==> src/rtl/rowbias_pkg.sv <==
// ============================================================================
// Module : rowbias_pkg
// Brief  : Shared FSM encoding and LFSR constants for the row-bias shuffler.
// Rev    : 1.0  initial release
// ============================================================================
`default_nettype none

`ifndef GRID_LEN
`define GRID_LEN 9
`endif

package rowbias_pkg;

    localparam int              LFSR_W         = 16;
    localparam logic [15:0]     LFSR_TAPS      = 16'hB400;
    localparam logic [15:0]     LFSR_SAFE_SEED = 16'h0001;

    typedef enum logic [2:0] {
        ST_IDLE    = 3'd0,
        ST_INIT    = 3'd1,
        ST_SHUFFLE = 3'd2,
        ST_EMIT    = 3'd3,
        ST_DONE    = 3'd4
    } state_t;

endpackage

`default_nettype wire

==> src/rtl/rowbias_shuffler_lfsr16.sv <==
// ============================================================================
// Module : lfsr16
// Brief  : 16-bit right-shifting Galois LFSR with a zero-seed lock-up guard.
// Rev    : 1.0  initial release
// ============================================================================
`default_nettype none

module lfsr16
    import rowbias_pkg::*;
#(
    parameter logic [LFSR_W-1:0] RESET_VALUE = 16'hACE1
)(
    input  logic              clock,
    input  logic              reset,
    input  logic              load,
    input  logic [LFSR_W-1:0] load_value,
    output logic [LFSR_W-1:0] value
);

    logic [LFSR_W-1:0] r_value;

    always_ff @(posedge clock or negedge reset) begin
        if (!reset) begin
            r_value <= RESET_VALUE;
        end else if (load) begin
            // an all-zero state would never leave zero
            r_value <= (load_value == '0) ? LFSR_SAFE_SEED : load_value;
        end else begin
            r_value <= {1'b0, r_value[LFSR_W-1:1]} ^ (r_value[0] ? LFSR_TAPS : '0);
        end
    end

    assign value = r_value;

endmodule

`default_nettype wire

==> src/rtl/rowbias_shuffler.sv <==
// ============================================================================
// Module : rowbias_shuffler
// Brief  : Builds a permutation of W one-hot values (Fisher-Yates with LFSR
//          rejection sampling) and streams it out as W pool writes.
//          Shuffling is compiled in only when ROWBIAS_SHUFFLE_EN is defined;
//          otherwise the identity permutation is emitted.
// Rev    : 1.0  initial release
// ============================================================================
`default_nettype none

module rowbias_shuffler
    import rowbias_pkg::*;
#(
    parameter int                W    = `GRID_LEN,
    parameter logic [LFSR_W-1:0] SEED = 16'hACE1,
    localparam int               AW   = (W > 1) ? $clog2(W) : 1
)(
    input  logic              clock,
    input  logic              reset,
    input  logic              start,
    input  logic              seed_load,
    input  logic [LFSR_W-1:0] seed,
    output logic              busy,
    output logic              done,
    output logic              pool_valid,
    output logic              wr_en,
    output logic [AW-1:0]     wr_addr,
    output logic [W-1:0]      wr_data
);

`ifdef ROWBIAS_SHUFFLE_EN
    localparam bit c_shuffle = (W > 1);
`else
    localparam bit c_shuffle = 1'b0;
`endif
    localparam logic [AW-1:0] c_last = AW'(W - 1);

    state_t            r_state;
    logic [W-1:0]      r_perm [W];
    logic [AW-1:0]     r_i;
    logic [AW-1:0]     r_wr_addr;
    logic              r_busy;
    logic              r_done;
    logic              r_pool_valid;
    logic              r_wr_en;

    logic [LFSR_W-1:0] w_lfsr;
    logic              w_lfsr_load;
    logic [AW-1:0]     w_j;
    logic              w_unused_lfsr;

    assign w_lfsr_load = seed_load && (r_state == ST_IDLE);

    lfsr16 #(
        .RESET_VALUE (SEED)
    ) u_lfsr (
        .clock      (clock),
        .reset      (reset),
        .load       (w_lfsr_load),
        .load_value (seed),
        .value      (w_lfsr)
    );

    assign w_j           = w_lfsr[AW-1:0];
    assign w_unused_lfsr = ^w_lfsr[LFSR_W-1:AW];

    always_ff @(posedge clock or negedge reset) begin
        if (!reset) begin
            r_state      <= ST_IDLE;
            r_i          <= '0;
            r_wr_addr    <= '0;
            r_busy       <= 1'b0;
            r_done       <= 1'b0;
            r_pool_valid <= 1'b0;
            r_wr_en      <= 1'b0;
            for (int k = 0; k < W; k++) begin
                r_perm[k] <= '0;
            end
        end else begin
            case (r_state)
                ST_IDLE: begin
                    if (start) begin
                        r_state      <= ST_INIT;
                        r_busy       <= 1'b1;
                        r_pool_valid <= 1'b0;
                    end
                end
                ST_INIT: begin
                    for (int k = 0; k < W; k++) begin
                        r_perm[k] <= W'(1) << k;
                    end
                    r_i <= c_last;
                    if (c_shuffle) begin
                        r_state <= ST_SHUFFLE;
                    end else begin
                        r_state   <= ST_EMIT;
                        r_wr_en   <= 1'b1;
                        r_wr_addr <= '0;
                    end
                end
                ST_SHUFFLE: begin
                    // out-of-range candidates are simply retried next cycle
                    if (w_j <= r_i) begin
                        r_perm[r_i] <= r_perm[w_j];
                        r_perm[w_j] <= r_perm[r_i];
                        r_i         <= r_i - 1'b1;
                        if (r_i == AW'(1)) begin
                            r_state   <= ST_EMIT;
                            r_wr_en   <= 1'b1;
                            r_wr_addr <= '0;
                        end
                    end
                end
                ST_EMIT: begin
                    if (r_wr_addr == c_last) begin
                        r_state      <= ST_DONE;
                        r_wr_en      <= 1'b0;
                        r_wr_addr    <= '0;
                        r_done       <= 1'b1;
                        r_pool_valid <= 1'b1;
                    end else begin
                        r_wr_addr <= r_wr_addr + 1'b1;
                    end
                end
                ST_DONE: begin
                    r_state <= ST_IDLE;
                    r_done  <= 1'b0;
                    r_busy  <= 1'b0;
                end
                default: begin
                    r_state <= ST_IDLE;
                end
            endcase
        end
    end

    assign busy       = r_busy;
    assign done       = r_done;
    assign pool_valid = r_pool_valid;
    assign wr_en      = r_wr_en;
    assign wr_addr    = r_wr_addr;
    assign wr_data    = r_wr_en ? r_perm[r_wr_addr] : '0;

endmodule

`default_nettype wire

==> config.mk <==
export PLATFORM = asap7
export DESIGN_NAME = rowbias_shuffler
export DESIGN_NICKNAME = d
export VERILOG_FILES = /design/src/rtl/rowbias_pkg.sv /design/src/rtl/rowbias_shuffler_lfsr16.sv /design/src/rtl/rowbias_shuffler.sv
export SDC_FILE = /design/constraint.sdc
export NUM_CORES = 1
export LEC_CHECK = 0
export BUFFER_PORTS_ARGS = -buffer_cell BUFx2_ASAP7_75t_R
export CAP_MARGIN = 20
export CORE_MARGIN = 1
export CORE_UTILIZATION = 63
export CORNER = BC
export CTS_CLUSTER_DIAMETER = 20
export DETAILED_ROUTE_END_ITERATION = 10
export PLACE_DENSITY = 0.8
export SYNTH_ARGS = -nofsm -noshare
export SYNTH_HDL_FRONTEND = slang
export SYNTH_SLANG_ARGS = --single-unit
==> constraint.sdc <==
# times in ps, capacitances in fF
create_clock -name clock -period 305 [get_ports clock]
set_input_delay 45.75 -clock clock [delete_from_list [all_inputs] [get_ports clock]]
set_output_delay 45.75 -clock clock [all_outputs]
set_load 1 [all_outputs]
# Word level (Yosys, flattened, before mapping)
# Index checks and enable logic that the tools add are counted.
# Widths: inputs -> output; s select.
word_totals:
  ff_bits: 112
classes:
  addsub: 2
  n_lt_le_gt_ge: 6
  n_eq_ne: 10
  n_mux: 42
  bitwise_logic: 4
  reduce_logical: 17
op_table:
  columns: ["op", "n"]
  rows:
  - ["$bwmux 81", 2]
  - ["$pmux 81 s2", 1]
  - ["$bmux 9 s4", 3]
  - ["$mux 81", 1]
  - ["$mux 9", 9]
  - ["$demux 9 s4", 2]
  - ["$mux 16", 3]
  - ["$logic_not 16->1", 1]
  - ["$mux 4", 4]
  - ["$xor 15x16->16", 1]
  - ["$ge 5x5->1 const B", 3]
  - ["$not 4->5", 3]
  - ["$mux 3", 4]
  - ["$pmux 3 s4", 1]
  - ["$pmux 4 s3", 1]
  - ["$lt 5x1->1 const B", 2]
  - ["$ne 2x2->1 const B", 4]
  - ["$pmux 4 s2", 1]
  - ["$reduce_and 4->1", 2]
  - ["$reduce_bool 2->1", 4]
  - ["$eq 3x2->1 const B", 2]
  - ["$mux 1", 6]
  - ["$pmux 1 s2", 3]
  - ["$reduce_and 2->1", 3]
  - ["12 further kinds", 15]

# Logic depth before layout (Yosys ltp)
depth:
  ltp_word: 9
  ltp_mapped: 9
  depth_no_buf: 6

# By module
# From an unflattened synthesis, not the netlist that was laid out.
unflattened:
  hier_cells: 972
  hier_area_um2: 125.636
by_module_without_submodules:
  columns: ["module", "instances", "cells_each", "area_per_inst_um2", "seq_area_each_um2"]
  rows:
  - ["rowbias_shuffler", 1, 896, 114.643, 36.392]
  - ["lfsr16", 1, 76, 10.993, 6.065]

# Least setup slack after synthesis
# Ideal clock, no wire load.
synth_timing:
  kind: "flip-flop to output port"
  start: "reg r_wr_addr[0], in the netlist wr_addr[0]"
  end: "out wr_data[0]"
  arrival_time_ps: 186.9
  slack_ps: 72.3
  path_stages_with_launch: 8
  path_buffers: 2
  cell_sequence: "DFFASRHQNx1 -> BUFx2 -> BUFx2 -> NAND2x1 -> OA211x2 -> OR3x1 -> AO32x1 -> AND2x2"
synth_via:
  elab_chain_cells: 5
synth_rtl:
  columns: ["item", "line_no", "rtl"]
  rows:
  - ["from (decl)", "rowbias_shuffler.sv:41", "logic [AW-1:0] r_wr_addr;"]
  - ["from (signal assigned)", "rowbias_shuffler.sv:122", "r_wr_addr <= r_wr_addr + 1'b1;"]
  - ["$not 4->5 (implied by the code)", "rowbias_shuffler.sv:142", "assign wr_data = r_wr_en ? r_perm[r_wr_addr] : '0;"]
  - ["$bmux 9 s4", "rowbias_shuffler.sv:142", null]
  - ["$mux 9 (implied by the code) (2 in series)", "rowbias_shuffler.sv:142", null]
  - ["$mux 9", "rowbias_shuffler.sv:142", null]
  - ["to (decl)", "rowbias_shuffler.sv:28", "output logic [W-1:0] wr_data"]
# Every way passes these cells. The select of a mux whose other input is x is not followed.

# Final worst setup path
layout_timing:
  start: "reg r_wr_addr[0], in the netlist wr_addr[0]"
  end: "out wr_data[1]"
# The elaborated chain is that of the path after synthesis.

==> impl_summary.log <==
[metrics] clock latency at the later pin of the worst-skew pair: 55 ps
[metrics] Core Region: 193.3 um2
[metrics] sw power: 2.393 mW
[metrics] Final Hold Slack: 3.567 ps
[metrics] num ports: 37
[metrics] die boundary height: 16.09 um
[metrics] effective utilization at floorplan: 64.72%
[metrics] power share of the combinational group: 71.5%
[metrics] number of global-route vias before repair: 9208
[metrics] Yosys cell types: 42
[metrics] Reg clk slew, reported paths: 30 ps
[metrics] final-report setup violation count: 6
[metrics] CTS tree: done
[metrics] number of failing hold endpoints at the final stage: 0
[metrics] max-cap viol count: 0
[metrics] signed area change from the synthesized netlist to the final layout: 9.450%
[metrics] Design Area, Final: 137.0 um2
[metrics] final-report max-slew violation count: 0
[metrics] worst clock skew: 6.758 ps
[metrics] slew at the pin closest to its max-slew limit: 167.4 ps
[metrics] Max IR drop VDD: 0.01185 V
[metrics] relative contribution of the clock network to total power: 6.6%
[metrics] Yosys warning total: 1
[metrics] master cell of the clock root buffer: BUFx4
[metrics] beginning of the worst hold path: seed[4]
[metrics] total clock buffers created by CTS: 9
[metrics] buffers from clock root to sink, at most: 2
[metrics] capture instance of the worst register-to-register path: r_perm[34]
[metrics] maximum number of pins on one net before global-route repair: 43
[metrics] part of the Yosys area used for sequential elements: 33.93%
[metrics] slowest stage delay, CP: 48 ps
[metrics] grt total ovfl: 0
[metrics] #FFs+latches synth: 112
[metrics] Internal Power: 2.256 mW
[metrics] horizontal die dimension: 16.09 um
[metrics] count of clock tree sinks: 112
[metrics] Main synth FF type: DFFASRHQNx1
[metrics] Remaining DRCs: 0
[metrics] number of detailed-routing iterations run before antenna repair: 5
[metrics] post-layout instance count excluding filler cells: 1178
[metrics] Total GRT Usage: 16.43%
[metrics] Total Neg Setup Slack: -14.09 ps
[metrics] worst-path cell with the longest stage delay: DFFASRHQNx1
[metrics] critical path cell sequence: BUFx3 > BUFx6f > BUFx16f > OA211x2 > OR3x1 > OA211x2 > OA21x2 > BUFx3
[metrics] run status: finished with violations
[metrics] routed wire length per instance: 3.077 um
[metrics] count of cells along the worst hold path: 2
[metrics] instance count of the mapped netlist: 951
[metrics] Cells after DPL: 1151
[metrics] worst relative slew slack: 47.70%
[metrics] global placer's final weighted congestion: 0.6656
[metrics] count of buffers inserted at the top-level ports: 36
[metrics] antenna-violating nets left: 0
[metrics] switching part of the total power: 51.48%
[metrics] type of the tightest min-delay check: primary input to flip-flop
[metrics] reg-to-reg startpoint: r_i[0]
[metrics] Post-synth ARST share: 100.0%
[metrics] violations in the final reports: negative setup slack
[metrics] most used cells in the layout excluding fill and tap cells: NAND2x1, DFFASRHQNx1, TIEHIx1, OA211x2, INVx1
[metrics] antenna cell count: 0
[metrics] Buf/Inv on CP: 4
[metrics] Seq pwr share: 21.9%
[metrics] wire length reported by the detailed router: 3.625 mm
[metrics] Post-Synthesis Mean Instance Area: 0.1316 um2
[metrics] final worst-path setup slack: -3.799 ps
[metrics] nature of the critical path startpoint: flip-flop
[metrics] H-Tree Depth: 3
[metrics] worst endpoint data arrival time: 263 ps
[metrics] NumNets Final: 1092
[metrics] wire length of the first global-routing pass: 5.261 mm
[metrics] total standard cell area after synthesis: 125.1 um2
[metrics] post-layout minimum cycle time: 308.8 ps
[metrics] RSZ-0062 raised after global routing: yes
[metrics] count of cells along the worst register-to-register path: 7
[metrics] most common cell after layout, fill and taps aside: NAND2x1
[metrics] DR iter-0 viols: 530
[metrics] Cell Pwr Density: 33950 mW/mm2
[metrics] placed cell areas: 132.5 um2
[metrics] terminating pin of the worst hold path: u_lfsr.value[4]
[metrics] fillcell total: 1072
[metrics] vias post-DR: 10937
[metrics] HPWL after detailed placement: 2.458 mm
[metrics] cell row count: 51
[metrics] leak pwr: 72.90 nW
[metrics] layout cell share with drive strength beyond 1: 27.23%
[metrics] Reg2Reg Setup Slack: 21 ps
[metrics] Critical Path Sink Type: output port
[metrics] post-route clock period utilization: 101.2%
[metrics] f_max: 3.238 GHz
[metrics] detailed-route vias per instance: 9.284
[metrics] Die ar.: 259.0 um2
[metrics] peak fanout along the critical path: 5
[metrics] path type of the worst setup path: flip-flop to output port
[metrics] data required time at the worst endpoint: 259 ps
[metrics] Top delay family on crit path: compound AO/OA/AOI/OAI gates
-- power by group through the flow --
stage,clock network (mW),registers (mW),logic [mW]
floorplan,0,0.990,2.77
global placement,0,1.03,3.10
detailed placement,0,1.03,3.12
CTS,0.302,1.02,3.22
global route,0.318,1.03,3.39
finish,0.305,1.02,3.32
-- stage by stage --
stage | total power [mW] | setup slack [ps] | utilization (%)
global route | 4.739 | -7.373 | 70.84
finish | 4.649 | -3.799 | 70.84
CTS | 4.537 | 0.5090 | 70.55
global placement | 4.131 | 37.45 | 68.54
detailed placement | 4.152 | 33.56 | 68.54
floorplan | 3.755 | 72.33 | -
-- worst max-delay path by stage --
stage,start,end,slack (ps),depth (start not counted)
final,wr_addr[0],wr_data[1],-4,8
after detailed placement,r_i[1],r_perm[3],34,7
after CTS,wr_addr[0],wr_data[1],0.5,8
after floorplan,wr_addr[0],wr_data[0],72,7
after global placement,r_i[1],r_perm[3],37,7
after global routing,wr_addr[0],wr_data[6],-7,9
-- synthesized netlist by cell type, types with 2 or more instances --
library cell | number | area, um2
AND2x2 | 21 | 1.837
AND3x1 | 24 | 2.100
AND4x1 | 52 | 5.307
AND4x2 | 2 | 0.2333
AND5x1 | 11 | 1.283
AND5x2 | 2 | 0.5832
AO21x1 | 44 | 3.849
AO221x1 | 61 | 8.894
AO222x2 | 2 | 0.3499
AO22x1 | 6 | 0.7873
AO32x1 | 15 | 1.750
AOI211x1 | 6 | 1.050
AOI21x1 | 7 | 0.8165
AOI22x1 | 13 | 1.895
BUFx2 | 60 | 4.374
BUFx3 | 18 | 1.575
BUFx6f | 8 | 1.166
DFFASRHQNx1 | 112 | 42.46
INVx1 | 96 | 4.199
INVx2 | 2 | 0.1166
NAND2x1 | 123 | 10.76
NAND2x2 | 8 | 1.166
NAND3x1 | 5 | 0.8019
NOR2x1 | 38 | 3.324
OA211x2 | 102 | 11.90
OA21x2 | 27 | 2.756
OA22x2 | 2 | 0.2916
OA33x2 | 9 | 1.312
OAI21x1 | 10 | 1.166
OAI22x1 | 10 | 1.458
OR2x2 | 2 | 0.1750
OR3x1 | 32 | 2.799
OR4x1 | 7 | 0.7144
OR5x1 | 3 | 0.3499
XOR2x2 | 4 | 0.6415
-- kinds of logic after synthesis --
logic type | after synthesis | share of synthesized area (%)
other cells | 1 | 0.03496
flops | 112 | 33.93
buf+inv | 186 | 9.287
compound gates | 316 | 30.91
xor+xnor | 4 | 0.5127
simple gates | 332 | 25.32
-- repair_timing --
action | in CTS | in global routing
hold endpoints to repair | 0 | 1
setup endpoints to repair | 9 | 9
pin swaps | 2 | 8
cloned | 4 | 3
gates resized for setup | 3 | 11
setup buffers | 5 | 0
hold buffers | 0 | 1
-- area by class of cell --
class | count | area, um2 | area share, %
timing repair buffer | 86 | 8.938 | 6.526
inverter | 99 | 4.432 | 3.236
clock buffer | 9 | 0.9185 | 0.6707
sequential | 112 | 42.46 | 31.00
multi-input combinational | 652 | 71.03 | 51.87
tap | 102 | 2.974 | 2.172
tie | 112 | 4.899 | 3.577
clock inverter | 6 | 1.298 | 0.9475
-- layer usage --
metal	part of all wire [%]	track usage (%)	vias to the layer above	routed length, um
M7	0.055	0.02192	-	2
M6	0.19	0	2	7
M5	3.2	3.907	13	116
M4	20	3.404	151	726
M3	50	34.67	1349	1820
M2	26	37.83	5748	951
M1	-	-	3674	-
-- state kept, by name (all words and copies together), names as in the netlist --
name	flops
r_i	4
pool_valid	1
u_lfsr.value	16
wr_addr	4
done	1
r_perm	81
r_state	3
wr_en	1
busy	1
Power figures use the tool's default switching activity.
